## src/rtl/vreg_serial_ctrl.sv

```systemverilog
// Master-side sequencer for the vector register file serial port (load = 16 writes, store = 16 reads).
// Optional abort support is compiled in when ABORT_EN is defined.
module vreg_serial_ctrl #(
  parameter int ELEM_W    = 16,
  parameter int NUM_ELEM  = 16,
  parameter int ADDR_W    = 3,
  parameter int SETUP_CYC = 1,
  parameter int IDLE_CYC  = 1
) (
  input  logic                       clk_i,
  input  logic                       rst_ni,
  input  logic                       start_i,
  input  logic                       dir_i,
  input  logic [ADDR_W-1:0]          vaddr_i,
  input  logic [ELEM_W*NUM_ELEM-1:0] vec_i,
  output logic [ELEM_W*NUM_ELEM-1:0] vec_o,
  output logic                       busy_o,
  output logic                       done_o,
  output logic [ADDR_W-1:0]          addr_o,
  output logic                       wr_s_o,
  output logic                       rd_s_o,
  output logic [ELEM_W-1:0]          data_in_s_o,
`ifdef ABORT_EN
  input  logic                       abort_i,
  output logic                       aborted_o,
`endif
  input  logic [ELEM_W-1:0]          data_out_s_i
);

  localparam int VEC_W    = ELEM_W * NUM_ELEM;
  localparam int CNT_W    = $clog2(NUM_ELEM);
  localparam int MAX_WAIT = (SETUP_CYC > IDLE_CYC) ? SETUP_CYC : IDLE_CYC;
  localparam int WAIT_W   = (MAX_WAIT > 1) ? $clog2(MAX_WAIT) : 1;

  localparam logic [CNT_W-1:0]  CNT_LAST   = CNT_W'(NUM_ELEM - 1);
  localparam logic [WAIT_W-1:0] SETUP_LAST = WAIT_W'(SETUP_CYC - 1);
  localparam logic [WAIT_W-1:0] GAP_LAST   = WAIT_W'(IDLE_CYC - 1);

  localparam logic [2:0] S_IDLE  = 3'd0;
  localparam logic [2:0] S_SETUP = 3'd1;
  localparam logic [2:0] S_XFER  = 3'd2;
  localparam logic [2:0] S_DRAIN = 3'd3;
  localparam logic [2:0] S_GAP   = 3'd4;

  logic [2:0]        state_q, state_d;
  logic              dir_q, dir_d;
  logic [ADDR_W-1:0] addr_q, addr_d;
  logic [VEC_W-1:0]  shadow_q, shadow_d;
  logic [VEC_W-1:0]  vec_out_q, vec_out_d;
  logic [CNT_W-1:0]  cnt_q, cnt_d;
  logic [WAIT_W-1:0] wait_q, wait_d;
  logic              wr_q, wr_d;
  logic              rd_q, rd_d;
  logic [ELEM_W-1:0] data_in_q, data_in_d;
  logic              done_q, done_d;
  logic [CNT_W-1:0]  cnt_inc;
  logic [CNT_W-1:0]  cap_idx;
`ifdef ABORT_EN
  logic              aborted_q, aborted_d;
`endif

  assign cnt_inc = cnt_q + 1'b1;
  assign cap_idx = cnt_q - 1'b1;

  // Strobes are registered so they change only on clock edges and vanish at once on reset.
  always_comb begin
    state_d   = state_q;
    dir_d     = dir_q;
    addr_d    = addr_q;
    shadow_d  = shadow_q;
    vec_out_d = vec_out_q;
    cnt_d     = cnt_q;
    wait_d    = wait_q;
    wr_d      = 1'b0;
    rd_d      = 1'b0;
    data_in_d = data_in_q;
    done_d    = 1'b0;
`ifdef ABORT_EN
    aborted_d = aborted_q;
`endif
    case (state_q)
      S_IDLE: begin
        if (start_i) begin
          state_d  = S_SETUP;
          dir_d    = dir_i;
          addr_d   = vaddr_i;
          shadow_d = vec_i;
          cnt_d    = '0;
          wait_d   = '0;
`ifdef ABORT_EN
          aborted_d = 1'b0;
`endif
        end
      end
      S_SETUP: begin
        if (wait_q == SETUP_LAST) begin
          state_d = S_XFER;
          cnt_d   = '0;
          wr_d    = ~dir_q;
          rd_d    = dir_q;
          if (!dir_q) data_in_d = shadow_q[0 +: ELEM_W];
        end else begin
          wait_d = wait_q + 1'b1;
        end
      end
      S_XFER: begin
        // Read data lags the strobe by one cycle, so cycle k returns element k-1.
        if (dir_q && (cnt_q != '0)) vec_out_d[cap_idx*ELEM_W +: ELEM_W] = data_out_s_i;
        if (cnt_q == CNT_LAST) begin
          state_d = dir_q ? S_DRAIN : S_GAP;
          wait_d  = '0;
        end else begin
          cnt_d = cnt_inc;
          wr_d  = ~dir_q;
          rd_d  = dir_q;
          if (!dir_q) data_in_d = shadow_q[cnt_inc*ELEM_W +: ELEM_W];
        end
      end
      S_DRAIN: begin
        vec_out_d[(NUM_ELEM-1)*ELEM_W +: ELEM_W] = data_out_s_i;
        state_d = S_GAP;
        wait_d  = '0;
      end
      S_GAP: begin
        if (wait_q == GAP_LAST) begin
          state_d = S_IDLE;
          done_d  = 1'b1;
        end else begin
          wait_d = wait_q + 1'b1;
        end
      end
      default: state_d = S_IDLE;
    endcase
`ifdef ABORT_EN
    if (abort_i && ((state_q == S_SETUP) || (state_q == S_XFER) || (state_q == S_DRAIN))) begin
      state_d   = S_GAP;
      wait_d    = '0;
      cnt_d     = cnt_q;
      wr_d      = 1'b0;
      rd_d      = 1'b0;
      vec_out_d = vec_out_q;
      aborted_d = 1'b1;
    end
`endif
  end

  always_ff @(posedge clk_i or negedge rst_ni) begin
    if (!rst_ni) begin
      state_q   <= S_IDLE;
      dir_q     <= 1'b0;
      addr_q    <= '0;
      shadow_q  <= '0;
      vec_out_q <= '0;
      cnt_q     <= '0;
      wait_q    <= '0;
      wr_q      <= 1'b0;
      rd_q      <= 1'b0;
      data_in_q <= '0;
      done_q    <= 1'b0;
    end else begin
      state_q   <= state_d;
      dir_q     <= dir_d;
      addr_q    <= addr_d;
      shadow_q  <= shadow_d;
      vec_out_q <= vec_out_d;
      cnt_q     <= cnt_d;
      wait_q    <= wait_d;
      wr_q      <= wr_d;
      rd_q      <= rd_d;
      data_in_q <= data_in_d;
      done_q    <= done_d;
    end
  end

`ifdef ABORT_EN
  always_ff @(posedge clk_i or negedge rst_ni) begin
    if (!rst_ni) aborted_q <= 1'b0;
    else         aborted_q <= aborted_d;
  end

  assign aborted_o = aborted_q;
`endif

  assign busy_o      = (state_q != S_IDLE);
  assign done_o      = done_q;
  assign addr_o      = addr_q;
  assign wr_s_o      = wr_q;
  assign rd_s_o      = rd_q;
  assign data_in_s_o = data_in_q;
  assign vec_o       = vec_out_q;

endmodule

```

## config.mk

```make
export PLATFORM = asap7
export DESIGN_NAME = vreg_serial_ctrl
export DESIGN_NICKNAME = d
export VERILOG_FILES = /design/src/rtl/vreg_serial_ctrl.sv
export SDC_FILE = /design/constraint.sdc
export NUM_CORES = 1
export LEC_CHECK = 0
export BUFFER_PORTS_ARGS = -buffer_cell BUFx2_ASAP7_75t_R
export CORE_AREA = 1 1 38.1 27.2
export CORNER = BC
export CTS_CLUSTER_DIAMETER = 10
export DETAILED_ROUTE_END_ITERATION = 7
export DIE_AREA = 0 0 39.1 28.2
export SKIP_LAST_GASP = 1
export SLEW_MARGIN = 20
export SYNTH_ARGS = -nofsm -noshare
export SYNTH_HDL_FRONTEND = slang
export SYNTH_SLANG_ARGS = --single-unit
```

## constraint.sdc

```tcl
# times in ps, capacitances in fF
create_clock -name clk_i -period 260 [get_ports clk_i]
set_input_delay 52 -clock clk_i [delete_from_list [all_inputs] [get_ports clk_i]]
set_output_delay 52 -clock clk_i [all_outputs]
set_load 5 [all_outputs]
```

==> run_results.csv, run 1 <==
group,metric,value,unit
critical_path,crit_fanout,46,
yosys,ys_warn_count,1,
yosys,synth_top_flop_cell,"DFFASRHQNx1",
yosys,synth_seq_area_share,53.8,%
layout,final_cell_mix,"BUFx2, DFFASRHQNx1, TIEHIx1",
layout,drive_gt1_share,38.3,%
critical_path,crit_path_end_kind,"flop",
critical_path,cp-startpoint,"cnt_q[1]$_DFFE_PN0P_",
timing,grt_setup_unrepaired,"false",
drt,ant_nets,0,
timing,slew_viol_final,0,
power,clockPowerShare,17.0,%
outcome,status,"complete, no violations",
clock_tree,cts.sinks,542,
timing,worst-slew-pin-transition,223,ps
clock_tree,cts-buffers-inserted,31,
timing,finalSetupViolations,0,
placement,portBuffers,557,
yosys,avgSynthCellArea,0.142,um^2
yosys,synth_area_leader_cell,"DFFASRHQNx1",
floorplanning,coreArea,960,um^2
drt,finalWirelength,12100,um
timing,fin_crit_sh,97.9,%
floorplanning,die_area,0.00110,mm^2
drt,routed_wire_length_per_instance,2.60,um
power,internal-power,9.06,mW
global_route,gr-total-overflow,0,
placement,gp_congestion,0.600,
flow_run,drv_cap,0,
power,power_density,29200,mW/mm^2
yosys,async_flop_share,100,%
drt,vias,31851,
drt,drt-pass1-iter-count,4,
floorplanning,top_level_ports,558,
drt,post-route-drc-count,0,
timing,finalSetupTns,0,ps
power,p_leak,252,nW
global_route,grt_pass1_vias,28301,
timing,fmax,3.93,GHz
min_path,worstHoldStart,"vec_i[81]",
layout,synthToLayoutAreaGrowth,34.2,%
power,power.switching,5.89,mW
power,seq_power_share,34.9,%
timing,fin_hold_ws,5.04,ps
clock_tree,cts_root_buf,"BUFx8",
yosys,synthTopCellsByArea,"DFFASRHQNx1, AO21x1, NOR2x1",
layout,antenna_cells,0,
timing,fin_skew,9.68,ps
clock_tree,insertion_delay,83,ps
floorplanning,die_h,28.2,um
critical_path,startpoint_type,"flop",
drt,drt-initial-drc-count,841,
global_route,grt_start_max_net_pins,122,
layout,fin_area,512,um^2
yosys,synth_top_area_share,53.8,%
timing,min_period,254,ps
critical_path,cp.required,323,ps
critical_path,r2r-start,"cnt_q[1]$_DFFE_PN0P_",
placement,place_area,449,um^2
clock_tree,cts_buffer_depth,3,
placement,dp_hpwl,8720,um
yosys,synthDistinctLibCells,31,
layout,final_common_cell,"BUFx2",
clock_tree,cts.clk_slew.worst_paths,16,ps
yosys,syn_area,382,um^2
critical_path,worstPathArrival,318,ps
critical_path,criticalPathCategory,"reg -> reg",
floorplanning,num_rows,96,
yosys,ys_ff_latch,542,
floorplanning,die_w,39.1,um
layout,nets,4658,
yosys,synthCells,2684,
clock_tree,htreeDepth,1,
drt,avgViaCountPerCell,6.86,
power,combPwrFrac,48.1,%
min_path,worstHoldPathType,"in -> reg",
power,ir_drop,9.66,mV
floorplanning,start_util,39.7,%
timing,final_hold_viol_count,0,
power,sw_frac_of_total,39.4,%
global_route,grt_use_total,12.6,%
clock_tree,cts_tree,"built",
timing,timing.slew.headroom,30.3,%
global_route,grt_pass1_wl,17200,um
through the flow:
step	power [mW]	util, %	instances	setup slack (ps)
finish	15.0	53.3	4643	5.55
global route	15.4	53.3	4643	0.662
CTS	14.9	53.1	4621	4.95
detailed placement	11.7	46.7	3921	23.2
global placement	11.7	46.7	3921	20.5
floorplan	10.4	-	3225	38.6
critical path: stages, from the launching register on:
cell	delay, ps
DFFASRHQNx1	50
BUFx6f	21
BUFx3	16
BUFx6f	19
NAND2x1	17
OA211x2	28
OR3x1	15
AND5x1	30
OR3x1	12
cell usage after synthesis, drive strengths merged (2+ instances only):
library cell  count
AO211            11
AND2             79
AND5              8
NAND2           223
BUF             189
AO21            444
AO221             2
DFFASRHQN       542
AND4             18
NOR2            413
OR5               4
XNOR2             5
OR3              38
AND3             36
OAI21             2
OR4              36
INV             417
AO22              4
OA21             80
OA211           130
metal layers:
layer  global-route usage [%]  vias up  wire, um
M1                          -    11357         -
M2                       31.5    17491      4420
M3                       24.3     2509      5560
M4                       3.75      492      1570
M5                       2.80        2       520
M6                          0        0         0
M7                          0        -         0
state kept, by name, summed over array words and instances, names as in the netlist:
| register | flops |
|---|---|
| state_q | 3 |
| wr_s_o | 1 |
| dir_q | 1 |
| vec_o | 256 |
| cnt_q | 4 |
| data_in_s_o | 16 |
| done_o | 1 |
| shadow_q | 256 |
| addr_o | 3 |
| rd_s_o | 1 |
what timing repair did:
action	4_1_cts	5_1_grt
pin swaps	0	3
gates cloned	0	1
endpoints found under the hold margin	293	15
setup buffers	2	6
endpoints found under the setup margin	1	7
gates resized for setup	0	8
hold buffers	642	15
layout make-up:
| type | instances | area [um^2] |
|---|---|---|
| Clock buffer | 41 | 11.2 |
| Clock inverter | 15 | 2.84 |
| Fill cell | 4989 | 448 |
| Inverter | 417 | 18.3 |
| Multi-Input combinational cell | 1535 | 143 |
| Sequential cell | 542 | 205 |
| Tap cell | 241 | 7.03 |
| Tie cell | 542 | 23.7 |
| Timing Repair Buffer | 1310 | 100 |
power by group through the flow:
| stage | Sequential [mW] | Combinational [mW] | Clock, mW |
|---|---|---|---|
| 4_1_cts | 5.21 | 7.09 | 2.56 |
| 3_5_place_dp | 5.26 | 6.45 | 0 |
| 2_1_floorplan | 5.11 | 5.24 | 0 |
| 5_1_grt | 5.27 | 7.46 | 2.65 |
| 6_report | 5.22 | 7.19 | 2.54 |
| 3_3_place_gp | 5.27 | 6.43 | 0 |
kinds of logic (layout without fill, tap and decap cells):
group,Yosys count,count (layout),synth area share (%)
AOI/OAI and AO/OA,675,675,17.3
and+or+nand+nor,855,855,19.9
buffers and inverters,606,1783,8.69
DFF,542,542,53.8
other,1,542,0.0115
xor gates and xnor gates,5,5,0.210
worst paths after layout:
| kind | to | slack, ps | cells after the start |
|---|---|---|---|
| min in group asynchronous | vec_o[251]$_DFFE_PN0P_ | 20 | 4 |
| min | shadow_q[81]$_DFFE_PN0P_ | 5 | 4 |
| max | data_in_s_o[11]$_DFFE_PN0P_ | 6 | 8 |
| max in group asynchronous | vec_o[207]$_DFFE_PN0P_ | 151 | 4 |
| min reg2reg | vec_o[217]$_DFFE_PN0P_ | 48 | 2 |
| max reg2reg | data_in_s_o[11]$_DFFE_PN0P_ | 6 | 8 |
Power figures use the tool's default switching activity.
==> inputs of run 2 (changes only) <==
PLACE_DENSITY_LB_ADDON = 0.12   (was not set)
==> run_results.csv, run 2 (same netlist as run 1, synthesis figures left out) <==
group,metric,value,unit
layout,final_common_cell,"BUFx2",
placement,gp_congestion,0.579,
critical_path,slowest_delay,53,ps
layout,final_cell_mix,"BUFx2, DFFASRHQNx1, TIEHIx1",
clock_tree,cts_buffer_depth,3,
outcome,status,"complete, no violations",
layout,fin_cells,4548,
critical_path,crit_path_end_kind,"flop",
critical_path,path_buf_inv,2,
critical_path,cp.required,333,ps
power,power_density,28700,mW/mm^2
floorplanning,die_area,0.00110,mm^2
clock_tree,htreeDepth,1,
clock_tree,insertion_delay,82,ps
flow_run,drv_cap,0,
power,seq_power_share,35.9,%
power,internal-power,8.80,mW
layout,nets,4563,
floorplanning,top_level_ports,558,
timing,timing.slew.headroom,57.1,%
critical_path,criticalPathCategory,"reg -> reg",
drt,finalWirelength,11500,um
timing,finalSetupTns,0,ps
critical_path,path_delay_family,"simple AND/OR/NAND/NOR gates",
critical_path,crit_fanout,69,
global_route,gr-total-overflow,0,
global_route,grt_use_total,12.1,%
drt,routed_wire_length_per_instance,2.53,um
drt,wl_m4,1200,um
critical_path,cp_slowest_cell,"DFFASRHQNx1",
drt,ant_nets,0,
critical_path,crit_chain,"BUFx3 -> BUFx24 -> OA211x2 -> OR4x1 -> AND5x1 -> OR3x1",
critical_path,startpoint_type,"flop",
global_route,grt_start_max_net_pins,130,
min_path,worstHoldPathType,"in -> reg",
floorplanning,die_h,28.2,um
layout,drive_gt1_share,36.8,%
layout,synthToLayoutAreaGrowth,32.4,%
timing,fin_crit_sh,97.5,%
global_route,grt_pass1_vias,27244,
floorplanning,start_util,39.7,%
drt,avgViaCountPerCell,6.77,
clock_tree,cts_tree,"built",
placement,dp_cells,3917,
power,sw_frac_of_total,39.4,%
timing,fmax,3.95,GHz
timing,fin_skew,10.1,ps
clock_tree,cts.sinks,542,
power,p_leak,248,nW
drt,vias,30776,
drt,m2_length,4440,um
power,ir_drop,8.00,mV
power,clockPowerShare,17.1,%
drt,drt-initial-drc-count,927,
placement,portBuffers,557,
drt,post-route-drc-count,0,
timing,worst-slew-pin-transition,137,ps
floorplanning,die_w,39.1,um
timing,grt_setup_unrepaired,"false",
clock_tree,cts-buffers-inserted,31,
clock_tree,cts_root_buf,"BUFx8",
timing,finalSetupViolations,0,
clock_tree,cts.clk_slew.worst_paths,16,ps
floorplanning,coreArea,960,um^2
global_route,grt_pass1_wl,16500,um
power,combPwrFrac,46.9,%
floorplanning,num_rows,96,
critical_path,worstPathArrival,326,ps
placement,dp_hpwl,8390,um
timing,final_hold_viol_count,0,
drt,drt-pass1-iter-count,5,
power,power.switching,5.73,mW
timing,min_period,253,ps
timing,slew_viol_final,0,
layout,antenna_cells,0,
drt,route.m3.wl,5380,um
## run 2: cell types whose count changed in the layout (fill, tap and decap cells not counted), moves of 3 or more
| cell | change |
|---|---|
| BUFx24 | +3 |
| NAND2x1 | +6 |
| BUFx2 | -90 |
| BUFx6f | -5 |
| INVx4 | +3 |
| NAND2x2 | -6 |
## run 2: worst paths after layout
| path | cells past startpoint | start | endpoint | slack [ps] |
|---|---|---|---|---|
| max in group asynchronous | 3 | rst_ni | vec_o[41]$_DFFE_PN0P_ | 176 |
| min in group asynchronous | 3 | rst_ni | shadow_q[108]$_DFFE_PN0P_ | 16 |
| worst min register to register | 2 | vec_o[127]$_DFFE_PN0P_ | vec_o[127]$_DFFE_PN0P_ | 48 |
| worst min-delay path | 4 | vec_i[140] | shadow_q[140]$_DFFE_PN0P_ | 6 |
| worst max-delay path | 6 | cnt_q[1]$_DFFE_PN0P_ | data_in_s_o[2]$_DFFE_PN0P_ | 7 |
| worst max register to register | 6 | cnt_q[1]$_DFFE_PN0P_ | data_in_s_o[2]$_DFFE_PN0P_ | 7 |
## run 2: area by class of cell
type                            count  area (um^2)
Inverter                          417         18.3
Fill cell                        5226          455
Clock inverter                     15         2.84
Sequential cell                   542          205
Tie cell                          542         23.7
Tap cell                          241         7.03
Multi-Input combinational cell   1535          143
Clock buffer                       41         11.0
Timing Repair Buffer             1215         94.0
## run 2: per-stage QoR
stage	hold WS (ps)	setup slack, ps	total power [mW]	area (um^2)	util [%]
after detailed placement	47.6	20.2	11.7	449	46.8
final	6.10	6.59	14.5	505	52.6
after global routing	0.0327	0.230	15.0	505	52.6
after floorplan	35.1	38.6	10.4	405	-
after CTS	0.0468	0.546	14.5	503	52.4
after global placement	47.7	19.6	11.7	449	46.8
## run 2: repair_timing
item	4_1_cts	5_1_grt
hold buffers	552	14
setup endpoints to repair	1	13
endpoints found under the hold margin	287	14
setup buffers	2	6
gates cloned	0	1
gates resized for setup	0	1
## run 2: worst min-delay path, stage by stage
cell and delay, ps:
BUFx2 11, BUFx2 12, BUFx2 12, AO21x1 14
## run 2: power by group through the flow
stage / clock, mW / sequential (mW) / combinational, mW
2_1_floorplan: 0 / 5.11 / 5.24
5_1_grt: 2.60 / 5.27 / 7.09
3_5_place_dp: 0 / 5.27 / 6.45
6_report: 2.49 / 5.22 / 6.82
3_3_place_gp: 0 / 5.29 / 6.43
4_1_cts: 2.51 / 5.22 / 6.76
## run 2: layer usage
layer | GRT usage (%) | up-vias
M1 | - | 11167
M2 | 29.9 | 17184
M3 | 23.5 | 2001
M4 | 3.39 | 420
M5 | 2.77 | 4
M6 | 0 | 0
M7 | 0 | -
==> inputs of run 3 (changes only) <==
CELL_PAD_IN_SITES_DETAIL_PLACEMENT = 1   (was not set)
CELL_PAD_IN_SITES_GLOBAL_PLACEMENT = 1   (was not set)
CTS_BUF_LIST = BUFx2_ASAP7_75t_R   (was not set)
==> run_results.csv, run 3 (same netlist as run 1, synthesis figures left out) <==
group,metric,value,unit
drt,drt-initial-drc-count,826,
clock_tree,cts.clk_slew.worst_paths,21,ps
drt,finalWirelength,14400,um
critical_path,r2r_cells,7,
placement,gp_congestion,0.587,
clock_tree,cts-buffers-inserted,92,
floorplanning,coreArea,960,um^2
critical_path,reg2reg_to,"shadow_q[241]$_DFFE_PN0P_",
global_route,grt_start_max_net_pins,87,
timing,final_hold_viol_count,0,
power,seq_power_share,34.5,%
placement,portBuffers,557,
critical_path,cp.required,338,ps
layout,register_area,205,um^2
outcome,status,"finished, violations left",
clock_tree,cts_root_buf,"BUFx2",
layout,antenna_cells,0,
placement,dp_cells,3925,
power,power_density,28300,mW/mm^2
timing,slew_viol_final,0,
layout,drive_gt1_share,44.6,%
global_route,gr-total-overflow,0,
timing,min_period,280,ps
layout,final_cell_mix,"BUFx2, DFFASRHQNx1, TIEHIx1",
power,p_leak,262,nW
critical_path,criticalPathCategory,"reg -> reg",
layout,final_common_cell,"BUFx2",
floorplanning,die_w,39.1,um
layout,utilization,56.0,%
floorplanning,die_h,28.2,um
drt,post-route-drc-count,0,
clock_tree,htreeDepth,3,
critical_path,r2r-start,"state_q[0]$_DFFE_PN0P_",
outcome,violations,"setup timing",
critical_path,crit_path_end_kind,"flop",
placement,dp_hpwl,8640,um
timing,timing.slew.headroom,36.7,%
timing,fin_skew,8.71,ps
drt,vias,35357,
power,power.switching,6.30,mW
critical_path,crit_fanout,86,
layout,fill_cells,7412,
floorplanning,die_area,0.00110,mm^2
clock_tree,cts.sinks,542,
power,clockPowerShare,12.7,%
drt,ant_nets,0,
critical_path,startpoint_type,"flop",
timing,fin_crit_sh,108,%
layout,synthToLayoutAreaGrowth,41.0,%
layout,nets,5130,
drt,drt-pass1-iter-count,4,
floorplanning,top_level_ports,558,
layout,fin_cells,5154,
flow_run,drv_cap,0,
clock_tree,cts_tree,"built",
critical_path,reg2reg_slack,-20,ps
clock_tree,cts_buffer_depth,3,
power,power,15.2,mW
timing,setup_ws,-19.9,ps
floorplanning,num_rows,96,
critical_path,endpoint,"shadow_q[241]$_DFFE_PN0P_",
global_route,grt_use_total,14.0,%
critical_path,cp-startpoint,"state_q[0]$_DFFE_PN0P_",
timing,finalSetupViolations,27,
power,sw_frac_of_total,41.3,%
drt,avgViaCountPerCell,6.86,
power,ir_drop,8.04,mV
global_route,grt_pass1_vias,32069,
timing,grt_setup_unrepaired,"true",
drt,routed_wire_length_per_instance,2.80,um
critical_path,worstPathArrival,358,ps
global_route,grt_pass1_wl,19200,um
timing,fmax,3.57,GHz
floorplanning,start_util,39.7,%
power,combPwrFrac,52.7,%
power,internal-power,8.93,mW
timing,worst-slew-pin-transition,202,ps
layout,multiInputGateArea,143,um^2
clock_tree,insertion_delay,91,ps
min_path,worstHoldPathType,"in -> reg",
==> run 3: changes by cell type in the layout (fill, tap and decap cells not counted), sizes merged <==
cell	previous run	this run
BUF	1256	1851
INV	427	443
CKINVDC	5	0
==> run 3: metrics by stage <==
stage	setup slack [ps]	cell area [um^2]	hold WS [ps]	TNS [ps]
finish	-19.9	538	12.3	-284
global route	-1.59	538	-1.24	-3.08
CTS	0.622	520	-2.22	0
detailed placement	15.2	449	47.9	0
global placement	16.3	449	47.9	0
floorplan	38.6	405	35.1	0
==> run 3: power groups by stage <==
| stage | registers, mW | clock network (mW) | logic [mW] |
|---|---|---|---|
| after global routing | 5.31 | 2.06 | 8.27 |
| after floorplan | 5.11 | 0 | 5.24 |
| after CTS | 5.20 | 1.90 | 7.66 |
| final | 5.26 | 1.94 | 8.03 |
| after global placement | 5.27 | 0 | 6.39 |
| after detailed placement | 5.28 | 0 | 6.44 |
==> run 3: metal layers <==
layer	track usage (%)	up-vias	routed length (um)
M1	-	12340	-
M7	0	-	0
M4	4.16	562	1530
M5	3.58	0	670
M2	30.9	19749	4690
M6	0	0	0
M3	29.7	2706	7560
==> run 3: layout make-up <==
| type | count | share of cell area, % |
|---|---|---|
| Tap cell | 241 | 1.31 |
| Timing Repair Buffer | 1721 | 24.1 |
| Inverter | 417 | 3.41 |
| Clock buffer | 130 | 1.76 |
| Multi-Input combinational cell | 1535 | 26.6 |
| Clock inverter | 26 | 0.282 |
| Tie cell | 542 | 4.41 |
| Sequential cell | 542 | 38.2 |
==> run 3: worst max-delay path, cell delays in order (launching register included) <==
cell and delay (ps):
DFFASRHQNx1 52, AND3x4 27, BUFx3 13, AND2x6 22
BUFx24 28, NOR2x1 24, AO21x1 17, BUFx2 15
==> run 3: worst min path at each step <==
stage	cells after the start	to	start	slack, ps
final	5	shadow_q[5]$_DFFE_PN0P_	vec_i[5]	12
after global routing	5	shadow_q[108]$_DFFE_PN0P_	vec_i[108]	-1
after CTS	5	shadow_q[30]$_DFFE_PN0P_	vec_i[30]	-2
after detailed placement	2	vec_o[124]$_DFFE_PN0P_	vec_o[124]$_DFFE_PN0P_	48
after global placement	1	cnt_q[2]$_DFFE_PN0P_	cnt_q[2]$_DFFE_PN0P_	48
after floorplan	0	addr_o[0]$_DFFE_PN0P_	rst_ni	35
==> run 3: timing repair <==
item,CTS,global route
resized for setup,3,2
endpoints found under the hold margin,463,267
pin swaps,0,1
endpoints found under the setup margin,1,10
setup buffers,4,4
hold buffers,818,249
